The PDK used here is IHP SG13G2 with a modified .lib file: the timing, capacitance and power values were changed, while the .lef, .gds and wire RC files are unchanged. All results below are for the modified .lib, and differ from what the original PDK gives.

--- src/rtl/bpsk_frame_loader_if.sv ---
// Host-side write stream into the BPSK frame loader.
// The host drives data, valid and abort; the loader returns ready.
interface bpsk_frame_loader_if;
  logic [31:0] WrData;
  logic        WrValid;
  logic        WrReady;
  logic        WrAbort;

  modport master (output WrData, output WrValid, output WrAbort, input WrReady);
  modport slave  (input WrData, input WrValid, input WrAbort, output WrReady);
endinterface

--- src/rtl/bpsk_frame_loader.sv ---
// Ping-pong 16-word frame buffer feeding the BPSK modulator.
// Fills one bank from the host while the other is held on Data and handshaken via Int/Done.
module bpsk_frame_loader #(
  parameter int unsigned IntLowCycles  = 4,
  parameter int unsigned DoneBlank     = 32,
  parameter int unsigned TimeoutCycles = 1048576
) (
  input  logic                Clk,
  input  logic                Reset_n,
  bpsk_frame_loader_if.slave  hostWr,
  output logic [31:0]         Data [0:15],
  output logic                Int,
  input  logic                Done,
  output logic                TxDonePulse,
  output logic                TxErr,
  output logic [1:0]          Pending
);

  localparam int unsigned WordW = 32;
  localparam int unsigned Depth = 16;
  localparam int unsigned PtrW  = 4;
  localparam int unsigned CntW  = 21;

  typedef enum logic [1:0] {TxIdle, TxAssert, TxRelease} txState_t;

  logic [WordW-1:0] bank [0:1][0:Depth-1];
  logic [1:0]       full;
  logic [1:0]       fullNext;
  logic             fillBank;
  logic             txBank;
  logic             txBankNext;
  logic [PtrW-1:0]  wrPtr;
  logic             wrXfer;
  logic             fillDone;
  logic             releaseBank;
  logic             doneMeta;
  logic             doneS;

  txState_t         state;
  txState_t         stateNext;
  logic [CntW-1:0]  cnt;
  logic [CntW-1:0]  cntNext;
  logic             intNext;
  logic             pulseNext;
  logic             errNext;

  // Fill side: abort wins over a same-cycle transfer, dropping that word.
  assign hostWr.WrReady = !full[fillBank];
  assign wrXfer   = hostWr.WrValid && hostWr.WrReady && !hostWr.WrAbort;
  assign fillDone = wrXfer && (wrPtr == PtrW'(Depth - 1));

  always_ff @(posedge Clk or negedge Reset_n) begin
    if (!Reset_n) begin
      wrPtr    <= '0;
      fillBank <= 1'b0;
    end else if (hostWr.WrAbort) begin
      wrPtr    <= '0;
    end else if (wrXfer) begin
      wrPtr <= wrPtr + PtrW'(1);
      if (fillDone) fillBank <= ~fillBank;
    end
  end

  always_ff @(posedge Clk or negedge Reset_n) begin
    if (!Reset_n) begin
      for (int unsigned b = 0; b < 2; b++)
        for (int unsigned i = 0; i < Depth; i++)
          bank[b][i] <= '0;
    end else if (wrXfer) begin
      bank[fillBank][wrPtr] <= hostWr.WrData;
    end
  end

  // The two banks' full flags can set and clear in the same cycle without conflict.
  always_comb begin
    fullNext = full;
    if (releaseBank) fullNext[txBank]   = 1'b0;
    if (fillDone)    fullNext[fillBank] = 1'b1;
  end

  always_ff @(posedge Clk or negedge Reset_n) begin
    if (!Reset_n) full <= 2'b00;
    else          full <= fullNext;
  end

  // Done arrives from the modulator's generated clock.
  always_ff @(posedge Clk or negedge Reset_n) begin
    if (!Reset_n) begin
      doneMeta <= 1'b0;
      doneS    <= 1'b0;
    end else begin
      doneMeta <= Done;
      doneS    <= doneMeta;
    end
  end

  always_ff @(posedge Clk or negedge Reset_n) begin
    if (!Reset_n) begin
      state       <= TxIdle;
      cnt         <= '0;
      Int         <= 1'b0;
      TxDonePulse <= 1'b0;
      TxErr       <= 1'b0;
      txBank      <= 1'b0;
    end else begin
      state       <= stateNext;
      cnt         <= cntNext;
      Int         <= intNext;
      TxDonePulse <= pulseNext;
      TxErr       <= errNext;
      txBank      <= txBankNext;
    end
  end

  // TX handshake: Done only counts once the blanking window after Int rise has passed.
  always_comb begin
    stateNext   = state;
    cntNext     = cnt;
    intNext     = Int;
    pulseNext   = 1'b0;
    errNext     = TxErr;
    txBankNext  = txBank;
    releaseBank = 1'b0;
    unique case (state)
      TxIdle: begin
        if (full[txBank]) begin
          stateNext = TxAssert;
          intNext   = 1'b1;
          cntNext   = '0;
        end
      end
      TxAssert: begin
        cntNext = cnt + CntW'(1);
        if ((cnt >= CntW'(DoneBlank)) && doneS) begin
          stateNext = TxRelease;
          intNext   = 1'b0;
          pulseNext = 1'b1;
          cntNext   = '0;
        end else if (cnt == CntW'(TimeoutCycles - 1)) begin
          stateNext = TxRelease;
          intNext   = 1'b0;
          errNext   = 1'b1;
          cntNext   = '0;
        end
      end
      TxRelease: begin
        cntNext = cnt + CntW'(1);
        if (cnt == CntW'(IntLowCycles - 1)) begin
          releaseBank = 1'b1;
          txBankNext  = ~txBank;
          stateNext   = TxIdle;
          cntNext     = '0;
        end
      end
      default: begin
        stateNext = TxIdle;
        intNext   = 1'b0;
      end
    endcase
  end

  always_comb begin
    for (int unsigned i = 0; i < Depth; i++) Data[i] = bank[txBank][i];
  end

  assign Pending = 2'(full[0]) + 2'(full[1]);

endmodule
--- src/flat_wrapper.sv ---
// flat-port wrapper written by rule: the top's interface ports become plain ports
module bpsk_frame_loader_flat 
#(
  parameter int unsigned IntLowCycles  = 4,
  parameter int unsigned DoneBlank     = 32,
  parameter int unsigned TimeoutCycles = 1048576
)
  (Clk, Reset_n, Data, Int, Done, TxDonePulse, TxErr, Pending, hostWr_WrData, hostWr_WrValid, hostWr_WrAbort, hostWr_WrReady);
  bpsk_frame_loader_if hostWr_i ();
  input  logic Clk;
  input  logic Reset_n;
  output logic [31:0] Data[0:15];
  output logic Int;
  input  logic Done;
  output logic TxDonePulse;
  output logic TxErr;
  output logic [1:0] Pending;
  input wire logic [$bits(hostWr_i.WrData)-1:0] hostWr_WrData;
  input wire logic [$bits(hostWr_i.WrValid)-1:0] hostWr_WrValid;
  input wire logic [$bits(hostWr_i.WrAbort)-1:0] hostWr_WrAbort;
  output wire logic [$bits(hostWr_i.WrReady)-1:0] hostWr_WrReady;
  assign hostWr_i.WrData = hostWr_WrData;
  assign hostWr_i.WrValid = hostWr_WrValid;
  assign hostWr_i.WrAbort = hostWr_WrAbort;
  assign hostWr_WrReady = hostWr_i.WrReady;
  bpsk_frame_loader #(.IntLowCycles(IntLowCycles), .DoneBlank(DoneBlank), .TimeoutCycles(TimeoutCycles)) u_core (.Clk(Clk), .Reset_n(Reset_n), .hostWr(hostWr_i), .Data(Data), .Int(Int), .Done(Done), .TxDonePulse(TxDonePulse), .TxErr(TxErr), .Pending(Pending));
endmodule
--- config.mk ---
export PLATFORM = ihp-sg13g2
export DESIGN_NAME = bpsk_frame_loader_flat
export DESIGN_NICKNAME = d
export VERILOG_FILES = /design/src/rtl/bpsk_frame_loader_if.sv /design/src/rtl/bpsk_frame_loader.sv /design/src/flat_wrapper.sv
export SDC_FILE = /design/constraint.sdc
export NUM_CORES = 1
export LEC_CHECK = 0
export ABC_CLOCK_PERIOD_IN_PS = 1900
export BUFFER_PORTS_ARGS = -buffer_cell sg13g2_buf_2
export CORE_UTILIZATION = 40
export DETAILED_ROUTE_END_ITERATION = 10
export GPL_ROUTABILITY_DRIVEN = 0
export HOLD_SLACK_MARGIN = 0.15
export LIB_FILES = /design/modified/sg13g2_stdcell_typ_1p20V_25C.lib
export PLACE_DENSITY = 0.67
export SETUP_SLACK_MARGIN = 0.5
export SLEW_MARGIN = 40
export SYNTH_ARGS = -nofsm -noshare
export SYNTH_HDL_FRONTEND = slang
export SYNTH_SLANG_ARGS = --single-unit
--- constraint.sdc ---
create_clock -name Clk -period 1.9 [get_ports Clk]
set_clock_uncertainty 0.05 [all_clocks]
set_input_delay 0.57 -clock Clk [delete_from_list [all_inputs] [get_ports Clk]]
set_output_delay 0.57 -clock Clk [all_outputs]
set_load 0.02 [all_outputs]
--- ihp-sg13g2_excerpts/config.mk ---
# Excerpt of ihp-sg13g2/config.mk
# A value set with ?= is a default, which the design's own settings replace.
export DONT_USE_CELLS += \
sg13g2_lgcp_1 \
sg13g2_sighold \
sg13g2_slgcp_1 \
sg13g2_dfrbp_2
export IO_PLACER_V ?= Metal2
export IO_PLACER_H ?= Metal3
export MIN_ROUTING_LAYER    ?= Metal2
export MAX_ROUTING_LAYER    ?= Metal5
--- ihp-sg13g2_excerpts/tech.lef ---
# Excerpt of ihp-sg13g2/lef/sg13g2_tech.lef
LAYER Metal1
  TYPE ROUTING ;
  DIRECTION HORIZONTAL ;
  PITCH 0.42 ;
  WIDTH 0.16 ;
END Metal1
LAYER Metal2
  TYPE ROUTING ;
  DIRECTION VERTICAL ;
  PITCH 0.48 ;
  WIDTH 0.20 ;
END Metal2
LAYER Metal3
  TYPE ROUTING ;
  DIRECTION HORIZONTAL ;
  PITCH 0.42 ;
  WIDTH 0.20 ;
END Metal3
LAYER Metal4
  TYPE ROUTING ;
  DIRECTION VERTICAL ;
  PITCH 0.48 ;
  WIDTH 0.20 ;
END Metal4
LAYER Metal5
  TYPE ROUTING ;
  DIRECTION HORIZONTAL ;
  PITCH 0.42 ;
  WIDTH 0.20 ;
END Metal5
# Excerpt of ihp-sg13g2/lef/sg13g2_stdcell.lef
SITE CoreSite
  CLASS CORE ;
  SIZE 0.48 BY 3.78 ;
END CoreSite
--- ihp-sg13g2_excerpts/setRC.tcl ---
# Excerpt of ihp-sg13g2/setRC.tcl
# Resistance in kohm and capacitance in pF, per um of wire. Final timing uses extracted values instead.
set_layer_rc -layer Metal2 -resistance 2.53519E-03 -capacitance 1.69121E-04
set_layer_rc -layer Metal3 -resistance 1.54329E-03 -capacitance 1.82832E-04
set_layer_rc -layer Metal4 -resistance 6.31424E-04 -capacitance 1.66454E-04
set_layer_rc -layer Metal5 -resistance 6.84051E-04 -capacitance 8.57431E-05
set_wire_rc -signal -resistance 2.07259E-03 -capacitance 1.73072E-04
set_wire_rc -clock -resistance 2.48603E-03 -capacitance 1.44812E-04
--- ihp-sg13g2_excerpts/modified/cells.lib ---
/* modified .lib (not the original values) */
/* Excerpt of the modified library that the flow read. Cells: for some kinds of gate, the type with
   the most total area after synthesis of run 1. It also covers part of the worst setup path after
   synthesis of run 1. Delay tables are given for some arcs of that path, cut to the rows and
   columns near its slews and loads. Of an arc's conditions, only those that set its delay on the
   path are kept. The other tables are samples, cut to their first index points. Other cells,
   attributes and tables are omitted. */
/* /design/modified/sg13g2_stdcell_typ_1p20V_25C.lib (modified) */
library (sg13g2_stdcell_typ_1p20V_25C) {
  delay_model : table_lookup;
  capacitive_load_unit (1,pf);
  leakage_power_unit : "1pW";
  time_unit : "1ns";
  voltage_unit : "1V";
  nom_voltage : 1.2;
  power_lut_template (POWER_7x7ds1) {
    variable_1 : input_transition_time;
    variable_2 : total_output_net_capacitance;
  }
  lu_table_template (TIMING_DELAY_7x7ds1) {
    variable_1 : input_net_transition;
    variable_2 : total_output_net_capacitance;
  }
  power_lut_template (passive_POWER_7x1ds1) {
    variable_1 : input_transition_time;
  }
  cell (sg13g2_a21o_1) {
    area : 12.7008;
    cell_leakage_power : 112.39;
    pin (X) {
      direction : "output";
      function : "((A1*A2)+B1)";
      max_capacitance : 0.3;
      timing () {
        related_pin : "A1";
        timing_sense : positive_unate;
        timing_type : combinational;
        cell_rise (TIMING_DELAY_7x7ds1) {
          index_1 ("0.0186, 0.0966, 0.174");
          index_2 ("0.001, 0.0234");
          values ( \
            "0.107422, 0.201442", \
            "0.155135, 0.24932", \
            "0.188949, 0.284628" \
          );
        }
      }
    }
    pin (A1) {
      direction : "input";
      capacitance : 0.00271758;
      rise_capacitance : 0.00270998;
      fall_capacitance : 0.00272519;
    }
    pin (A2) {
      direction : "input";
      capacitance : 0.00280734;
      rise_capacitance : 0.00285139;
      fall_capacitance : 0.00276328;
    }
    pin (B1) {
      direction : "input";
      capacitance : 0.00263163;
      rise_capacitance : 0.00269596;
      fall_capacitance : 0.00256731;
    }
  }
  cell (sg13g2_and2_1) {
    area : 9.072;
    cell_leakage_power : 74.3094;
    pin (X) {
      direction : "output";
      function : "(A*B)";
      max_capacitance : 0.3;
      timing () {
        related_pin : "A";
        timing_sense : positive_unate;
        timing_type : combinational;
        cell_rise (TIMING_DELAY_7x7ds1) {
          index_1 ("0.0186, 0.0966");
          index_2 ("0.001, 0.0234, 0.039");
          values ( \
            "0.0477342, 0.097259, 0.128725", \
            "0.0709108, 0.121136, 0.152548" \
          );
        }
      }
    }
    pin (A) {
      direction : "input";
      capacitance : 0.0022883;
      rise_capacitance : 0.00228993;
      fall_capacitance : 0.00228667;
    }
    pin (B) {
      direction : "input";
      capacitance : 0.00228251;
      rise_capacitance : 0.00233055;
      fall_capacitance : 0.00223447;
    }
  }
  cell (sg13g2_buf_1) {
    area : 7.2576;
    cell_leakage_power : 114.73;
    pin (X) {
      direction : "output";
      function : "A";
      max_capacitance : 0.3;
      timing () {
        related_pin : "A";
        timing_sense : positive_unate;
        timing_type : combinational;
        cell_fall (TIMING_DELAY_7x7ds1) {
          index_1 ("0.0186, 0.0966, 0.174");
          index_2 ("0.001, 0.0234");
          values ( \
            "0.0516443, 0.105733", \
            "0.0837717, 0.139293", \
            "0.103313, 0.160195" \
          );
        }
      }
      internal_power () {
        related_pin : "A";
        rise_power (POWER_7x7ds1) {
          index_1 ("0.0186, 0.0966, 0.174");
          index_2 ("0.001, 0.0234");
          values ( \
            "0.00502869, 0.00538949", \
            "0.00478988, 0.00508562", \
            "0.00482332, 0.00504026" \
          );
        }
      }
    }
    pin (A) {
      direction : "input";
      capacitance : 0.00271607;
      rise_capacitance : 0.00275128;
      fall_capacitance : 0.00268086;
    }
  }
  cell (sg13g2_buf_4) {
    area : 14.5152;
    pin (X) {
      direction : "output";
      function : "A";
      max_capacitance : 1.2;
      timing () {
        related_pin : "A";
        timing_sense : positive_unate;
        timing_type : combinational;
        cell_fall (TIMING_DELAY_7x7ds1) {
          index_1 ("0.0186, 0.0966");
          index_2 ("0.001, 0.0936");
          values ( \
            "0.0611957, 0.124113", \
            "0.0978482, 0.161754" \
          );
        }
      }
    }
    pin (A) {
      direction : "input";
      capacitance : 0.00444258;
      rise_capacitance : 0.00463104;
      fall_capacitance : 0.00425413;
    }
  }
  cell (sg13g2_dfrbpq_1) {
    area : 48.9888;
    cell_leakage_power : 551.357;
    pin (Q) {
      direction : "output";
      function : "IQ";
      max_capacitance : 0.3;
      timing () {
        related_pin : "CLK";
        timing_sense : non_unate;
        timing_type : rising_edge;
        cell_rise (TIMING_DELAY_7x7ds1) {
          index_1 ("0.0186, 0.0966");
          index_2 ("0.001, 0.0234, 0.039");
          values ( \
            "0.134428, 0.190538, 0.22779", \
            "0.166739, 0.223344, 0.260695" \
          );
        }
      }
    }
    pin (CLK) {
      direction : "input";
      capacitance : 0.00249271;
      rise_capacitance : 0.00267242;
      fall_capacitance : 0.00228306;
      internal_power () {
        rise_power (passive_POWER_7x1ds1) {
          index_1 ("0.0186, 0.0966, 0.174");
          values ( \
            "0.0086165, 0.00831519, 0.00833578" \
          );
        }
      }
    }
    pin (D) {
      direction : "input";
      capacitance : 0.00127766;
      rise_capacitance : 0.00126858;
      fall_capacitance : 0.00128675;
    }
    pin (RESET_B) {
      direction : "input";
      capacitance : 0.00457799;
      rise_capacitance : 0.00458693;
      fall_capacitance : 0.00457054;
    }
    ff (IQ,IQN) {
      clear : "RESET_B'";
      clocked_on : "CLK";
      next_state : "D";
    }
  }
  cell (sg13g2_inv_1) {
    area : 5.4432;
    cell_leakage_power : 44.1022;
    pin (Y) {
      direction : "output";
      function : "!(A)";
      max_capacitance : 0.3;
      timing () {
        related_pin : "A";
        timing_sense : negative_unate;
        timing_type : combinational;
        cell_rise (TIMING_DELAY_7x7ds1) {
          index_1 ("0.0186, 0.0966, 0.174");
          index_2 ("0.001, 0.0234, 0.039");
          values ( \
            "0.0152179, 0.0628237, 0.0948214", \
            "0.0294767, 0.0942605, 0.127533", \
            "0.0365999, 0.119162, 0.156315" \
          );
        }
      }
    }
    pin (A) {
      direction : "input";
      capacitance : 0.00295347;
      rise_capacitance : 0.00300678;
      fall_capacitance : 0.00290018;
    }
  }
  cell (sg13g2_mux2_1) {
    area : 18.144;
    cell_leakage_power : 253.729;
    pin (X) {
      direction : "output";
      function : "(!S*A0)+(S*A1)";
      max_capacitance : 0.3;
      timing () {
        related_pin : "S";
        timing_sense : negative_unate;
        timing_type : combinational;
        when : "(A0 * !A1)";
        cell_fall (TIMING_DELAY_7x7ds1) {
          index_1 ("0.0186, 0.0966, 0.174");
          index_2 ("0.001, 0.0234");
          values ( \
            "0.153854, 0.227199", \
            "0.190911, 0.264177", \
            "0.214525, 0.28766" \
          );
        }
      }
      internal_power () {
        related_pin : "S";
        rise_power (POWER_7x7ds1) {
          index_1 ("0.0186, 0.0966, 0.174");
          index_2 ("0.001, 0.0234, 0.039");
          values ( \
            "0.00526453, 0.00548527, 0.00550122", \
            "0.00521155, 0.0054211, 0.00545498", \
            "0.00519345, 0.00536194, 0.00539767" \
          );
        }
      }
    }
    pin (A0) {
      direction : "input";
      capacitance : 0.00330885;
      rise_capacitance : 0.00335938;
      fall_capacitance : 0.00325832;
    }
    pin (A1) {
      direction : "input";
      capacitance : 0.00343269;
      rise_capacitance : 0.00348301;
      fall_capacitance : 0.00338236;
    }
    pin (S) {
      direction : "input";
      capacitance : 0.00600987;
      rise_capacitance : 0.00606494;
      fall_capacitance : 0.0059548;
    }
  }
  cell (sg13g2_nand2_1) {
    area : 7.2576;
    cell_leakage_power : 44.6851;
    pin (Y) {
      direction : "output";
      function : "!(A*B)";
      max_capacitance : 0.3;
    }
    pin (A) {
      direction : "input";
      capacitance : 0.0034054;
      rise_capacitance : 0.00345462;
      fall_capacitance : 0.00335618;
    }
    pin (B) {
      direction : "input";
      capacitance : 0.00351418;
      rise_capacitance : 0.00365332;
      fall_capacitance : 0.00337504;
    }
  }
  cell (sg13g2_nand2b_1) {
    area : 9.072;
    pin (Y) {
      direction : "output";
      function : "!(!A_N*B)";
      max_capacitance : 0.3;
      timing () {
        related_pin : "A_N";
        timing_sense : positive_unate;
        timing_type : combinational;
        cell_fall (TIMING_DELAY_7x7ds1) {
          index_1 ("0.0186, 0.0966");
          index_2 ("0.001, 0.0234");
          values ( \
            "0.0532528, 0.134883", \
            "0.0806294, 0.162764" \
          );
        }
      }
    }
    pin (A_N) {
      direction : "input";
      capacitance : 0.00264577;
      rise_capacitance : 0.00268108;
      fall_capacitance : 0.00261047;
    }
    pin (B) {
      direction : "input";
      capacitance : 0.00356994;
      rise_capacitance : 0.00370958;
      fall_capacitance : 0.00343031;
    }
  }
  cell (sg13g2_nor2_1) {
    area : 7.2576;
    cell_leakage_power : 74.6312;
    pin (Y) {
      direction : "output";
      function : "!(A+B)";
      max_capacitance : 0.3;
    }
    pin (A) {
      direction : "input";
      capacitance : 0.00352719;
      rise_capacitance : 0.00349413;
      fall_capacitance : 0.00356025;
    }
    pin (B) {
      direction : "input";
      capacitance : 0.00338611;
      rise_capacitance : 0.00347161;
      fall_capacitance : 0.00330059;
    }
  }
  cell (sg13g2_nor3_1) {
    area : 9.072;
    pin (Y) {
      direction : "output";
      function : "!(A+B+C)";
      max_capacitance : 0.3;
      timing () {
        related_pin : "C";
        timing_sense : negative_unate;
        timing_type : combinational;
        cell_rise (TIMING_DELAY_7x7ds1) {
          index_1 ("0.0186, 0.0966");
          index_2 ("0.001, 0.0234");
          values ( \
            "0.0467245, 0.217518", \
            "0.0679388, 0.242522" \
          );
        }
      }
    }
    pin (A) {
      direction : "input";
      capacitance : 0.00349274;
      rise_capacitance : 0.00344535;
      fall_capacitance : 0.00354011;
    }
    pin (B) {
      direction : "input";
      capacitance : 0.00350582;
      rise_capacitance : 0.00349467;
      fall_capacitance : 0.00351698;
    }
    pin (C) {
      direction : "input";
      capacitance : 0.00336256;
      rise_capacitance : 0.00345237;
      fall_capacitance : 0.00327275;
    }
  }
  cell (sg13g2_o21ai_1) {
    area : 9.072;
    cell_leakage_power : 89.9144;
    pin (Y) {
      direction : "output";
      function : "!((A1+A2)*B1)";
      max_capacitance : 0.3;
      timing () {
        related_pin : "A1";
        timing_sense : negative_unate;
        timing_type : combinational;
        cell_rise (TIMING_DELAY_7x7ds1) {
          index_1 ("0.0186, 0.0966, 0.174");
          index_2 ("0.001, 0.0234, 0.039");
          values ( \
            "0.0675099, 0.225863, 0.334294", \
            "0.0963018, 0.258592, 0.367309", \
            "0.115023, 0.286603, 0.395717" \
          );
        }
      }
    }
    pin (A1) {
      direction : "input";
      capacitance : 0.00276467;
      rise_capacitance : 0.00284063;
      fall_capacitance : 0.00268871;
    }
    pin (A2) {
      direction : "input";
      capacitance : 0.00273929;
      rise_capacitance : 0.00289258;
      fall_capacitance : 0.002586;
    }
    pin (B1) {
      direction : "input";
      capacitance : 0.0026319;
      rise_capacitance : 0.00270569;
      fall_capacitance : 0.0025581;
    }
  }
  cell (sg13g2_or2_1) {
    area : 9.072;
    cell_leakage_power : 127.533;
    pin (X) {
      direction : "output";
      function : "(A+B)";
      max_capacitance : 0.3;
      timing () {
        related_pin : "B";
        timing_sense : positive_unate;
        timing_type : combinational;
        cell_fall (TIMING_DELAY_7x7ds1) {
          index_1 ("0.0186, 0.0966");
          index_2 ("0.001, 0.0234");
          values ( \
            "0.0808553, 0.141747", \
            "0.110898, 0.172604" \
          );
        }
      }
    }
    pin (A) {
      direction : "input";
      capacitance : 0.00278969;
      rise_capacitance : 0.00277901;
      fall_capacitance : 0.00280035;
    }
    pin (B) {
      direction : "input";
      capacitance : 0.00259575;
      rise_capacitance : 0.00265432;
      fall_capacitance : 0.00253716;
    }
  }
  cell (sg13g2_or3_1) {
    area : 12.7008;
    pin (X) {
      direction : "output";
      function : "(A+B+C)";
      max_capacitance : 0.3;
      timing () {
        related_pin : "C";
        timing_sense : positive_unate;
        timing_type : combinational;
        cell_fall (TIMING_DELAY_7x7ds1) {
          index_1 ("0.0186, 0.0966");
          index_2 ("0.001, 0.0234");
          values ( \
            "0.105882, 0.176118", \
            "0.132827, 0.203675" \
          );
        }
      }
    }
    pin (A) {
      direction : "input";
      capacitance : 0.00293148;
      rise_capacitance : 0.00294344;
      fall_capacitance : 0.00291954;
    }
    pin (B) {
      direction : "input";
      capacitance : 0.00285622;
      rise_capacitance : 0.00289775;
      fall_capacitance : 0.00281469;
    }
    pin (C) {
      direction : "input";
      capacitance : 0.00271548;
      rise_capacitance : 0.00282431;
      fall_capacitance : 0.00260666;
    }
  }
  cell (sg13g2_xor2_1) {
    area : 14.5152;
    cell_leakage_power : 99.8012;
    pin (X) {
      direction : "output";
      function : "(A^B)";
      max_capacitance : 0.3;
      timing () {
        related_pin : "A";
        timing_sense : non_unate;
        timing_type : combinational;
        cell_rise (TIMING_DELAY_7x7ds1) {
          index_1 ("0.0186, 0.0966");
          index_2 ("0.001, 0.0234");
          values ( \
            "0.0563772, 0.18304", \
            "0.083846, 0.214816" \
          );
        }
      }
    }
    pin (A) {
      direction : "input";
      capacitance : 0.00695178;
      rise_capacitance : 0.00703452;
      fall_capacitance : 0.00686902;
    }
    pin (B) {
      direction : "input";
      capacitance : 0.00621409;
      rise_capacitance : 0.00631229;
      fall_capacitance : 0.00611588;
    }
  }
}
# results with the modified .lib
; Cells and area after synthesis of run 1, for the excerpt's cell types
[synth_cells_by_type]
columns = lib_cell, count, total_area_um2
row1 = dfrbpq_1, 1060, 51928.1
row2 = mux2_1, 1540, 27941.8
row3 = buf_1, 194, 1408.0
row4 = buf_4, 65, 943.5
row5 = nand2_1, 39, 283.0
row6 = o21ai_1, 26, 235.9
row7 = nor2_1, 26, 188.7
row8 = a21o_1, 14, 177.8
row9 = nand2b_1, 11, 99.8
row10 = nor3_1, 11, 99.8
row11 = inv_1, 17, 92.5
row12 = or2_1, 8, 72.6
row13 = or3_1, 5, 63.5
row14 = xor2_1, 4, 58.1
row15 = and2_1, 5, 45.4
row16 = types not in the excerpt (15), 157, 2120.8
row17 = all cells, 3182, 85759.2

; Slew, load and delay along the worst setup path after synthesis of run 1
; No wires, ideal clock.
[synth_launch]
path_type = input -> register
input_arrival_ns = 0.5700
[synth_path_arcs]
columns = lib_cell, pins, edges, input_slew_ns, load_pF, cell_delay_ns, out_arrival_ns
row1 = buf_4, A to X, fall to fall, 0.0000, 0.0204, 0.0656, 0.6356
row2 = nand2b_1, A_N to Y, fall to fall, 0.0293, 0.0085, 0.0842, 0.7198
row3 = or3_1, C to X, fall to fall, 0.0537, 0.0042, 0.1282, 0.8480
row4 = buf_4, A to X, fall to fall, 0.0360, 0.0177, 0.0807, 0.9288
row5 = or2_1, B to X, fall to fall, 0.0285, 0.0027, 0.0892, 1.0180
row6 = buf_1, A to X, fall to fall, 0.0257, 0.0099, 0.0760, 1.0941
row7 = nor3_1, C to Y, fall to rise, 0.0396, 0.0032, 0.0693, 1.1633
row8 = buf_2, A to X, rise to rise, 0.0710, 0.0435, 0.1440, 1.3074
row9 = buf_8, A to X, rise to rise, 0.0961, 0.0606, 0.1148, 1.4222
row10 = mux2_1, S to X, rise to fall, 0.0451, 0.0013, 0.1674, 1.5896
[synth_capture]
arrival_ns = 1.5896
t_required_ns = 1.7437
slack_ns = 0.1541

# results with the modified .lib
==> summary by stage, run 1 <==
Status
The flow ran to the end, but the final reports show violations. The final reports fail on max-fanout violations, negative setup slack.

STA
The final setup violation count is between 200 and 300. Across all hold checks on the routed design, the worst slack comes to 0.2305 ns. The max-fanout violation count is 1.

Measured against its own limit, the worst slew margin works out to 0.8681. The final hold violation count is 0. The final-report max-slew violation count is 0. For the pin with the worst max-slew slack, the measured transition is roughly 0.33 ns. Dividing the final minimum period by the clock period gives 1.063. The final critical delay including setup and external delays is slightly above 2 ns.

The highest achievable clock rate is about 500 MHz. Setup repair after global routing could not meet its margin everywhere. Across all setup checks in the final design, the least slack found is -0.1189 ns.

Critical path
On the critical path, the stage with the largest delay is an instance of sg13g2_mux2_2. The highest net fanout along the worst path is 8. The data arrival time of the critical path is roughly 1.4 ns.

At the worst endpoint, the required time is 1.28 ns. The source of the worst register-to-register timing path is u_core.txBank. The critical path class is reg -> out.

The category of the worst setup path capture point is a primary output. The slack of the worst reg-to-reg path is approximately 0.24 ns. The end of the worst register-to-register path is u_core.cnt[8]. The cell family contributing the most delay on the critical path is buffers and inverters. STA classifies the critical path startpoint as a flop. The worst reg2reg path depth is 9. The number of buffers and inverters on the critical path is 6. Traced cell by cell, the critical path runs through buf_8 > buf_8 > buf_8 > buf_8 > buf_8 > mux2_2 > buf_2. For this run, the slowest stage of the critical path takes roughly 0.22 ns. The most common cell type on the critical path is sg13g2_buf_8.

Min path
The launch instance of the worst min-delay path is u_core.Int. The min-delay analysis places its worst path in the category reg -> reg. The path with the worst hold slack has its endpoint at u_core.Int. The worst hold path was traced through 2 stages.

Power
Of the total power, combinational logic draws 0.051. Overall power consumption after layout is estimated at about 47000 µW. The portion of total power attributed to sequential cells is 0.529.

The leakage power is ~5.7 µW. The clock network fraction of design power is 0.419. Internal power comes to 38310 µW. Dividing total power by cell area gives a power density of between 400 and 500 mW/mm². In this run the power spent charging and discharging nets is 9072 µW.

IR analysis of the VDD net gives a maximum drop of between 10000 and 15000 µV. Of the total power, the share spent switching nets is 0.1914.

Cells and area
The number of nets in the finished design is 4380. In the final layout, the multi-input gates occupy roughly 0.03 mm². The final cell count without fillers is between 4000 and 5000. 0 antenna diodes ended up in the layout. The sequential cell area is just over 0.05 mm². The core occupancy in the finished layout is 0.5055. Once layout is done, the placed cells without fillers occupy between 0.1 and 0.15 mm². The area growth from synthesis to layout is 25.79%. The most frequent standard cell in the layout excluding fill and tap cells is sg13g2_mux2_1. After filler insertion, the fill cell instance count of the layout stands at approximately 11000. In the layout the commonest cells are 1384 x sg13g2_mux2_1, 1059 x sg13g2_dfrbpq_1, 592 x sg13g2_buf_2, 385 x sg13g2_buf_1, 249 x sg13g2_buf_16. Of the cells placed in the final design, the portion with a size suffix greater than 1 is 0.3004.

Route
The number of nets with antenna violations after routing is 0. The length of routed wiring on Metal2 is 98860 µm. The number of DRC violations after detailed routing is 0. The pre-antenna-repair detailed-routing pass consisted of 5 iterations. Dividing the detail-routed wire length by the instance count gives roughly 45 µm.

The number of violations reported at the end of detailed-routing iteration 0 is ~1300. The total number of vias is 28320. Dividing the detail-routed via count by the number of cells gives approximately 6.5.

The Metal4 wirelength from detailed routing is between 1500 and 2000 µm. The wire length reported by the detailed router is between 150000 and 200000 µm. The wire length on Metal3 is approximately 96000 µm.

Global route
Entering global routing, the biggest net connects 17 pins. The number of global-route vias before repair is roughly 32000. The total global-route track usage is 0.09944. The initial antenna violation count came to 0.

The remaining global-route overflow is 0. The first global-routing pass estimated approximately 280000 µm of wire.

Floorplan
The floorplan row count is roughly 120. The floorplan step defined a die boundary enclosing ~0.25 mm². In this run the standard cell core region covers between 0.2 and 0.25 mm². The initial utilization of the core area, before any placement, comes to 0.4019. The chip width is 498.0 µm.

The chip height is around 500 µm. In this run the count of I/O pins placed on the die edge is approximately 560. The design received a total of 0 well taps at floorplan.

Synth
The number of nets handed over by synthesis was 3219. In this run the mean area of a mapped cell was 26.95 µm². For this run, the number of Yosys warnings is 1.

The post-synthesis sequential area ratio is 0.6055. The combined area of all synthesized cells is between 0.08 and 0.09 mm². Synthesis produced a netlist whose cell count is roughly 3200.

The synthesized netlist contains 30 unique library cells. The synthesized design contains 1060 register bits.

Clocking
After clock tree synthesis, the clock-pin slew on the worst setup and hold paths is 0.02 ns. The number of clock buffers added by TritonCTS is approximately 180. TritonCTS built the clock tree. The later pin in the worst-skew pair is clocked with a latency of 0.42 ns. The longest clock path from root to sink contains 4 buffers. The clock root buffer is sg13g2_buf_16. For this design, the sink count on the clock tree is roughly 1100. The number of levels the H-tree was split into is 5.

Placement
In this run, placement finished with an instance count of between 4000 and 5000. The HPWL after detailed placement is roughly 150000 µm. Input and output buffers added on the ports amount to ~550. In this run the cell area measured after placement is between 0.09 and 0.1 mm².

Flow run
The number of violations of the max-capacitance limit is 0.
[stage by stage]
| stage | setup TNS [ns] | worst slack [ns] |
|---|---|---|
| 2_1_floorplan | 0 | 0.1998 |
| 3_3_place_gp | -44.71 | -0.2020 |
| 3_5_place_dp | -52.23 | -0.1907 |
| 4_1_cts | -75.18 | -0.2178 |
| 5_1_grt | -106.98 | -0.2874 |
| 6_report | -9.831 | -0.1189 |
[how the worst max path moves through the flow]
stage / startpoint / end / depth (start not counted)
after floorplan: hostWr_WrAbort / u_core.bank[353] / 10
after global placement: hostWr_WrAbort / u_core.bank[170] / 8
after detailed placement: hostWr_WrAbort / u_core.bank[169] / 8
after CTS: u_core.txBank / Data[404] / 6
after global routing: u_core.txBank / Data[212] / 6
final: u_core.txBank / Data[347] / 7
[metal layers]
layer   global-route usage  share of wire  vias up
Metal1                   -              -    14450
Metal2              0.2240           0.50    13630
Metal3              0.1766           0.49      233
Metal4           0.0004820         0.0081        0
Metal5                   0              0        -
[logic make-up (layout without fill, tap and decap cells)]
logic type             Yosys count  in the layout  synth area share
flip-flops                    1060           1060            0.6055
AND/OR/NAND/NOR                150            150           0.01648
XOR/XNOR                         5              5         0.0008463
buffers and inverters          369           1534           0.04451
AO/OA/AOI/OAI                   58             58          0.006831
multiplexers                  1540           1540            0.3258
[worst reg2reg max path: stages (launching register included)]
cell and delay, ns:
sg13g2_dfrbpq_2 0.19, sg13g2_buf_8 0.12, sg13g2_buf_4 0.15, sg13g2_buf_4 0.15
sg13g2_mux2_1 0.26, sg13g2_o21ai_1 0.15, sg13g2_buf_1 0.20, sg13g2_buf_1 0.14
sg13g2_a22oi_1 0.11, sg13g2_nand2_1 0.05
[power groups by stage]
| stage | combinational, µW | clock (µW) | sequential (µW) |
|---|---|---|---|
| 4_1_cts | 2360 | 19900 | 25100 |
| 2_1_floorplan | 1450 | 0 | 25100 |
| 5_1_grt | 2650 | 20800 | 25200 |
| 3_5_place_dp | 2170 | 0 | 25300 |
| 6_report | 2430 | 19900 | 25100 |
| 3_3_place_gp | 2120 | 0 | 25200 |
[registers in the layout (all words and copies together) (netlist names), 2 cells and up]
| register | cells |
|---|---|
| u_core.bank | 1024 |
| u_core.state | 2 |
| u_core.full | 2 |
| u_core.cnt | 21 |
| u_core.wrPtr | 4 |
[Yosys cell counts]
cell             number  area (µm²)
sg13g2_a21o_1        14       177.8
sg13g2_a21oi_1       13       117.9
sg13g2_a22oi_1        5       54.24
sg13g2_and2_1         5       45.36
sg13g2_and4_1         2       29.03
sg13g2_buf_1        194        1408
sg13g2_buf_16         5       226.8
sg13g2_buf_2         64       580.6
sg13g2_buf_4         65       943.5
sg13g2_buf_8         24       566.1
sg13g2_dfrbpq_1    1060       51930
sg13g2_inv_1         17       92.53
sg13g2_mux2_1      1540       27940
sg13g2_nand2_1       39       283.0
sg13g2_nand2b_1      11       99.79
sg13g2_nand3_1        8       72.58
sg13g2_nand3b_1       4       50.80
sg13g2_nand4_1       14       152.4
sg13g2_nor2_1        26       188.7
sg13g2_nor2b_1        5       45.36
sg13g2_nor3_1        11       99.79
sg13g2_nor3_2         2       32.66
sg13g2_nor4_1         3       32.66
sg13g2_nor4_2         6       130.6
sg13g2_o21ai_1       26       235.9
sg13g2_or2_1          8       72.58
sg13g2_or3_1          5       63.50
sg13g2_or4_1          1       14.52
sg13g2_xnor2_1        1       14.52
sg13g2_xor2_1         4       58.06
[cell type report]
type	instances	share of cell area
Sequential cell	1060	0.4814
Clock buffer	188	0.07885
Inverter	17	0.0008578
Timing Repair Buffer	1329	0.1576
Multi-Input combinational cell	1753	0.2813
[timing repair]
item                                    in CTS  in global routing
hold buffers                                 2                  0
setup buffers                                9                 17
resized for setup                          294                117
endpoints found under the setup margin    1105               1421
endpoints found under the hold margin        2                  0
Power figures use the tool's default switching activity.
==> inputs of run 2 (changes only) <==
Settings changed: CORE_ASPECT_RATIO set to 0.6.
# results with the modified .lib
==> summary by stage, run 2 (synthesized netlist as in run 1, its figures left out) <==
Floorplan
The effective utilization at floorplan is 0.4042 (was 0.4019). The inserted tap cell count is 0 (unchanged). The I/O pin count came to 555 (unchanged). The placeable core region is 0.2122 mm² (was 0.2134 mm²). The area of the die was 0.2491 mm² (was 0.2480 mm²). The chip width is 632.8 µm (was 498.0 µm). The chip height was 393.7 µm (was 498.0 µm). The floorplan row count is 94 (was 122).

Clocking
The clock root buffer was sg13g2_buf_16 (unchanged). The post-CTS clock slew at the launch and capture registers of the worst setup and hold paths came to 0.03 ns (was 0.02 ns). The number of buffers created by CTS came to 182 (unchanged).

The clock tree from TritonCTS is built (unchanged). The maximum count of clock buffers along a single path is 4 (unchanged). The number of levels the H-tree was split into was 5 (unchanged). The clock latency on the worst-skew pair is 0.46 ns (was 0.42 ns).

The total clock sinks is 1060 (unchanged).

Cells and area
The most frequent standard cell in the layout excluding fill and tap cells was sg13g2_mux2_1 (unchanged). The largest register by flop count is u_core.bank (unchanged). The number of nets in the finished design was 4362 (was 4380).

Largest registers: u_core.bank: 1024 flops, u_core.cnt: 21 flops, u_core.wrPtr: 4 flops (unchanged). The area added between synthesis and finish is 24.08% (was 25.79%). Commonest cells after routing, fill and taps aside: 1410 x sg13g2_mux2_1, 1059 x sg13g2_dfrbpq_1, 613 x sg13g2_buf_2, 389 x sg13g2_buf_1, 221 x sg13g2_buf_16 (was 1384 x sg13g2_mux2_1, 1059 x sg13g2_dfrbpq_1, 592 x sg13g2_buf_2, 385 x sg13g2_buf_1, 249 x sg13g2_buf_16).

The flip-flop count of the largest register, all copies and words added came to 1024 (unchanged). The number of diodes added for antenna fixing was 0 (unchanged). The fraction of layout instances using a drive strength above 1 is 0.2906 (was 0.3004).

STA
The final hold violation count is 0 (unchanged). The worst-case hold slack is 0.2362 ns (was 0.2305 ns). The final setup violation count is 473 (was 289).

The worst-case setup margin in the final layout was -0.1469 ns (was -0.1189 ns). The final-report max-slew violation count was 0 (unchanged). The pin slew with the least headroom to its limit is 0.3528 ns (was 0.3306 ns). The final critical delay including setup and external delays is 2.047 ns (was 2.019 ns). RSZ-0062 raised after global routing: yes (unchanged).

The setup TNS is -34.39 ns (was -9.831 ns). The final critical-path share of the clock period is 1.077 (was 1.063). The max-fanout violation count is 1 (unchanged). The worst slew margin relative to its limit is 0.8593 (was 0.8681). The highest achievable clock rate was 488.5 MHz (was 495.3 MHz).

Status
Outcome: finished, violations left (unchanged). Failing checks: max-fanout violations, negative setup slack (unchanged).

Critical path
The delay of the slowest critical-path stage is 0.28 ns (was 0.22 ns). The cell class contributing the biggest share of worst-path delay is buffers and inverters (unchanged). The most common cell type on the critical path is sg13g2_buf_8 (unchanged).

The data required time of the critical path is 1.28 ns (about the same). Series of cell instances along the critical path: buf_8 > buf_16 > buf_4 > mux2_2 > buf_8 (was buf_8 > buf_8 > buf_8 > buf_8 > buf_8 > mux2_2 > buf_2). The data arrival time of the critical path came to 1.43 ns (was 1.40 ns).

The highest-delay cell along the critical path is sg13g2_mux2_2 (unchanged). The critical path launch point type is a flop (unchanged). The number of buffers and inverters on the critical path came to 4 (was 6). The critical path class is reg -> out (unchanged). The highest net fanout along the worst path was 8 (unchanged).

The category of the worst setup path capture point was a primary output (unchanged).

Min path
The path class of the lowest-slack min-delay path is reg -> reg (unchanged).

Global route
The maximum number of pins on one net before global-route repair came to 17 (unchanged). The initial antenna violation count is 2 (was 0). The global-route wire length before repair is 281800 µm (was 277600 µm). The remaining global-route overflow came to 0 (unchanged).

The total global-route track usage is 0.1006 (was 0.09944). The number of global-route vias before repair is 32560 (was 31950).

Route
The Metal4 wirelength from detailed routing is 1287 µm (was 1598 µm). The iteration count of the initial detailed-routing pass came to 5 (unchanged). The total number of vias is 28400 (was 28320).

The number of vias per cell after detailed routing came to 6.560 (was 6.514). The routed length per placed instance was 45.88 µm (was 45.13 µm). The number of DRC violations after detailed routing is 0 (unchanged). The wire length on Metal3 is 100900 µm (was 95710 µm). The number of violations reported at the end of detailed-routing iteration 0 is 1103 (was 1274). The number of nets with antenna violations after routing is 0 (unchanged).

The wire length reported by the detailed router is 198600 µm (was 196200 µm). The length of routed wiring on Metal2 is 96480 µm (was 98860 µm).

Placement
The HPWL reported at the end of detailed placement was 153000 µm (was 151600 µm). The number of buffer cells added on primary ports came to 554 (unchanged).

Power
The cell area power density is 446.5 mW/mm² (was 439.3 mW/mm²). The leakage power was 5.697 µW (was 5.735 µW). The peak supply drop came to 10970 µV (was 12970 µV).

Flow run
The number of violations of the max-capacitance limit was 0 (unchanged).
-- run 2: layer usage --
layer / share of wire / vias to the layer above / global-route usage
Metal5: 0 / - / 0
Metal4: 0.0065 / 0 / 0.0002806
Metal3: 0.51 / 175 / 0.1876
Metal2: 0.49 / 13810 / 0.2157
Metal1: - / 14410 / -
-- run 2: area by class of cell --
type,instances,area [µm²]
fillers,10810,105800
clock buffers,188,8506
multi-input cells,1753,30290
repair buffers,1311,15590
inverters,17,92.53
flip-flops and latches,1060,51930
-- run 2: repair_timing --
item | 4_1_cts | 5_1_grt
endpoints found under the hold margin | 2 | 0
pin swaps | 0 | 0
setup buffers | 8 | 8
hold buffers | 2 | 0
gates resized for setup | 231 | 82
setup endpoints to repair | 1107 | 1550
-- run 2: path summary, 6_finish.rpt --
path	start	end	slack (ns)	depth (start not counted)
max	u_core.txBank	Data[298]	-0.15	5
min	u_core.TxErr	u_core.TxErr	0.24	1
max reg2reg	u_core.txBank	u_core.cnt[6]	0.23	9
min reg2reg	u_core.TxErr	u_core.TxErr	0.24	1
max in group asynchronous	Reset_n	u_core.bank[339]	0.66	5
min in group asynchronous	Reset_n	u_core.full[1]	0.51	2
-- run 2: worst reg2reg max path: cells and delay by family (launching register included) --
family,cells,stage delay [ns]
compound gates,3,0.30
buf+inv,5,0.74
mux,1,0.25
flops,1,0.20
-- run 2: power by group --
| group | internal, µW | switching [µW] |
|---|---|---|
| Clock | 12600 | 7370 |
| Sequential | 24600 | 457 |
| Combinational | 1010 | 1400 |
-- run 2: through the flow --
step | cell area (µm²) | total power, µW | setup WS (ns) | instances | util
floorplan | 88040 | 26560 | 0.1998 | 3182 | -
global placement | 95360 | 27420 | -0.1137 | 4119 | 0.4495
detailed placement | 95390 | 27470 | -0.1308 | 4123 | 0.4496
CTS | 105700 | 47530 | -0.3187 | 4321 | 0.4981
global route | 106400 | 48740 | -0.4329 | 4329 | 0.5015
finish | 106400 | 47510 | -0.1469 | 4329 | 0.5015
==> inputs of run 3 (changes only) <==
Settings changed: ABC_AREA set to 1.
# results with the modified .lib
==> summary by stage, run 3 <==
Status
Outcome: finished, violations left (unchanged). Failing checks: max-fanout violations, negative setup slack (unchanged).

Flow run
The number of violations of the max-capacitance limit is 0 (unchanged).

STA
RSZ-0062 raised after global routing: yes (unchanged). The max-fanout violation count is 1 (unchanged). The final critical delay including setup and external delays is 2.051 ns (was 2.047 ns).

The final hold violation count is 0 (unchanged). The worst-case setup margin in the final layout is -0.1507 ns (was -0.1469 ns). The final critical-path share of the clock period is 1.079 (was 1.077). The highest achievable clock rate is 487.6 MHz (was 488.5 MHz). The setup TNS is -32.95 ns (was -34.39 ns). The worst slew margin relative to its limit is 0.8640 (was 0.8593). The pin slew with the least headroom to its limit is 0.3410 ns (was 0.3528 ns). The worst-case hold slack is 0.1979 ns (was 0.2362 ns). The final setup violation count came to 477 (was 473). The final-report max-slew violation count is 0 (unchanged).

Synth
The mean instance size in the synthesized netlist was 19.66 µm² (was 26.95 µm²). The synthesized net count came to 4324 (was 3219). The most frequently used flop master after synthesis is sg13g2_dfrbpq_1 (unchanged). Top cells by instance count after synthesis: 1080 x sg13g2_nand2_1, 1060 x sg13g2_dfrbpq_1, 1047 x sg13g2_o21ai_1, 512 x sg13g2_mux2_1, 154 x sg13g2_buf_1 (was 1540 x sg13g2_mux2_1, 1060 x sg13g2_dfrbpq_1, 194 x sg13g2_buf_1, 65 x sg13g2_buf_4, 64 x sg13g2_buf_2). The area fraction of the dominant cell type after synthesis is 0.6160 (was 0.6055). The post-synthesis cell count came to 4287 (was 3182). The combined area of all synthesized cells is 0.08430 mm² (was 0.08576 mm²). Cells taking the most area after synthesis: sg13g2_dfrbpq_1 62%, sg13g2_o21ai_1 11%, sg13g2_mux2_1 11% (was sg13g2_dfrbpq_1 61%, sg13g2_mux2_1 33%, sg13g2_buf_1 1.6%). The cell type with the largest total area after synthesis is sg13g2_dfrbpq_1 (unchanged). The post-synthesis sequential area ratio is 0.6160 (was 0.6055).

The yosys synthesis warning count is 1 (unchanged). The count of cell types in the netlist was 27 (was 30). The library cell with the highest instance count after synthesis is sg13g2_nand2_1 (was sg13g2_mux2_1). The number of flip-flops and latches in the synthesized netlist is 1060 (unchanged).

Global route
The global-route wire length before repair is 292000 µm (was 281800 µm). The maximum number of pins on one net before global-route repair came to 17 (unchanged). The remaining global-route overflow came to 0 (unchanged). The number of global-route vias before repair was 37400 (was 32560). The initial antenna violation count is 0 (was 2).

The total global-route track usage was 0.1019 (was 0.1006).

Power
The cell area power density is 471.1 mW/mm² (was 446.5 mW/mm²). The leakage power is 5.372 µW (was 5.697 µW). The peak supply drop is 22130 µV (was 10970 µV). The total power is 50330 µW (was 47510 µW).

Route
The highest routing layer actually used is Metal5 (was Metal4). The Metal4 wirelength from detailed routing came to 2224 µm (was 1287 µm). The wire length reported by the detailed router is 199800 µm (was 198600 µm).

The number of nets with antenna violations after routing is 0 (unchanged). The length of routed wiring on Metal2 is 98700 µm (was 96480 µm). The iteration count of the initial detailed-routing pass is 5 (unchanged). The routed length per placed instance was 35.77 µm (was 45.88 µm).

The total number of vias was 35400 (was 28400). The number of violations reported at the end of detailed-routing iteration 0 is 1919 (was 1103). The wire length on Metal3 came to 98900 µm (was 100900 µm). The number of DRC violations after detailed routing is 0 (unchanged). The number of vias per cell after detailed routing is 6.337 (was 6.560).

Cells and area
The final cell count without fillers is 5586 (was 4329). The largest register by flop count is u_core.bank (unchanged). The total of fill cells in the finished design was 11020 (was 10810). Largest registers: u_core.bank: 1024 flops, u_core.cnt: 21 flops, u_core.wrPtr: 4 flops (unchanged). The number of diodes added for antenna fixing is 0 (unchanged). The area added between synthesis and finish is 26.74% (was 24.08%).

Commonest cells after routing, fill and taps aside: 1071 x sg13g2_nand2_1, 1059 x sg13g2_dfrbpq_1, 1047 x sg13g2_o21ai_1, 591 x sg13g2_buf_1, 576 x sg13g2_buf_2 (was 1410 x sg13g2_mux2_1, 1059 x sg13g2_dfrbpq_1, 613 x sg13g2_buf_2, 389 x sg13g2_buf_1, 221 x sg13g2_buf_16). The number of nets in the finished design is 5619 (was 4362). The fraction of layout instances using a drive strength above 1 came to 0.2506 (was 0.2906). The flip-flop count of the largest register, all copies and words added came to 1024 (unchanged). The most frequent standard cell in the layout excluding fill and tap cells is sg13g2_nand2_1 (was sg13g2_mux2_1).

Clocking
The number of buffers created by CTS came to 182 (unchanged). The clock tree from TritonCTS is built (unchanged). The post-CTS clock slew at the launch and capture registers of the worst setup and hold paths is 0.02 ns (was 0.03 ns). The clock root buffer is sg13g2_buf_16 (unchanged).

The total clock sinks is 1060 (unchanged). The clock latency on the worst-skew pair is 0.45 ns (was 0.46 ns). The number of levels the H-tree was split into was 5 (unchanged).

The maximum count of clock buffers along a single path came to 4 (unchanged).

Floorplan
The placeable core region was 0.2082 mm² (was 0.2122 mm²). The inserted tap cell count was 0 (unchanged). The I/O pin count was 555 (unchanged).

The effective utilization at floorplan is 0.4048 (was 0.4042). The chip height is 390.6 µm (was 393.7 µm). The chip width is 627.7 µm (was 632.8 µm). The floorplan row count is 93 (was 94). The area of the die is 0.2452 mm² (was 0.2491 mm²).

Critical path
The data required time of the critical path was 1.28 ns (about the same). The slack of the worst reg-to-reg path is 0.11 ns (was 0.23 ns). The highest-delay cell along the critical path is sg13g2_dfrbpq_2 (was sg13g2_mux2_2).

The category of the worst setup path capture point is a primary output (unchanged). The worst setup path startpoint is u_core.txBank (unchanged). The source of the worst register-to-register timing path is u_core.txBank (unchanged). The delay of the slowest critical-path stage is 0.25 ns (was 0.28 ns). The highest net fanout along the worst path is 7 (was 8). The number of buffers and inverters on the critical path is 5 (was 4). The cell class contributing the biggest share of worst-path delay is buffers and inverters (unchanged).

The critical path class is reg -> out (unchanged). Series of cell instances along the critical path: buf_2 > buf_8 > buf_8 > buf_4 > mux2_1 > buf_2 (was buf_8 > buf_16 > buf_4 > mux2_2 > buf_8). The critical path launch point type is a flop (unchanged). The data arrival time of the critical path was 1.43 ns (about the same).

Placement
The number of buffer cells added on primary ports was 554 (unchanged). The total placed cells including tap cells is 5366 (was 4123). The setup slack after placement is -0.1793 ns (was -0.1308 ns). The HPWL reported at the end of detailed placement is 154100 µm (was 153000 µm).

Min path
The path class of the lowest-slack min-delay path is reg -> reg (unchanged). The launch instance of the worst min-delay path is u_core.bank[769] (was u_core.TxErr).
-- run 3: cell count changes in the layout (fill, tap and decap cells not counted), sizes merged, moves of 6 or more --
cell,before,now
a21o,14,0
a21oi,13,5
buf,1497,1689
inv,17,70
mux2,1540,512
nand2,39,1099
nand2b,11,3
nand3,8,15
nand4,14,4
nor2,26,53
nor4,9,3
o21ai,26,1047
or2,8,0
-- run 3: stage by stage --
step | util | cell area, µm²
after floorplan | - | 87010
after global placement | 0.4538 | 94500
after detailed placement | 0.4543 | 94600
after CTS | 0.5049 | 105100
after global routing | 0.5131 | 106800
final | 0.5131 | 106800
-- run 3: cells by family after synthesis --
logic type	after synthesis	synth area share
multiplexers	512	0.1102
AO/OA/AOI/OAI	1052	0.1133
AND/OR/NAND/NOR	1198	0.1058
XOR/XNOR	2	0.0003444
buffers and inverters	463	0.05426
flip-flops	1060	0.6160
-- run 3: per-layer routing --
layer   vias to the layer above  global-route usage
Metal2                    17100              0.2250
Metal5                        -                   0
Metal4                        2                   0
Metal3                      426              0.1850
Metal1                    17870                   -
-- run 3: power by group --
| group | internal, µW | switching, µW |
|---|---|---|
| combinational | 3060 | 3040 |
| clock | 12600 | 7370 |
| sequential | 24000 | 189 |
| total | 39700 | 10600 |
-- run 3: tightest hold or removal path, delay by kind of cell (launching register included) --
family | cells | cell delay (ns)
flip-flops | 1 | 0.15
AO/OA/AOI/OAI | 1 | 0.04
AND/OR/NAND/NOR | 1 | 0.03
-- run 3: layout make-up --
cell class | instances | area, µm² | share of cell area
clock buffers | 188 | 8506 | 0.07961
flip-flops and latches | 1060 | 51930 | 0.4861
repair buffers | 1504 | 17720 | 0.1659
multi-input cells | 2764 | 28300 | 0.2649
inverters | 70 | 382.8 | 0.003583
-- run 3: repair_timing --
action                                 in CTS  in global routing
gates resized for setup                   201                132
endpoints found under the hold margin       3                  0
hold buffers                                3                  0
setup endpoints to repair                1420               1562
pin swaps                                   0                  0
setup buffers                              14                 15
-- run 3: final timing paths --
check | to | cells past startpoint
worst min register to register | u_core.bank[769] | 2
max in group asynchronous | u_core.bank[915] | 7
worst min-delay path | u_core.bank[769] | 2
worst max-delay path | Data[17] | 6
min in group asynchronous | u_core.bank[958] | 2
worst max register to register | u_core.cnt[1] | 11
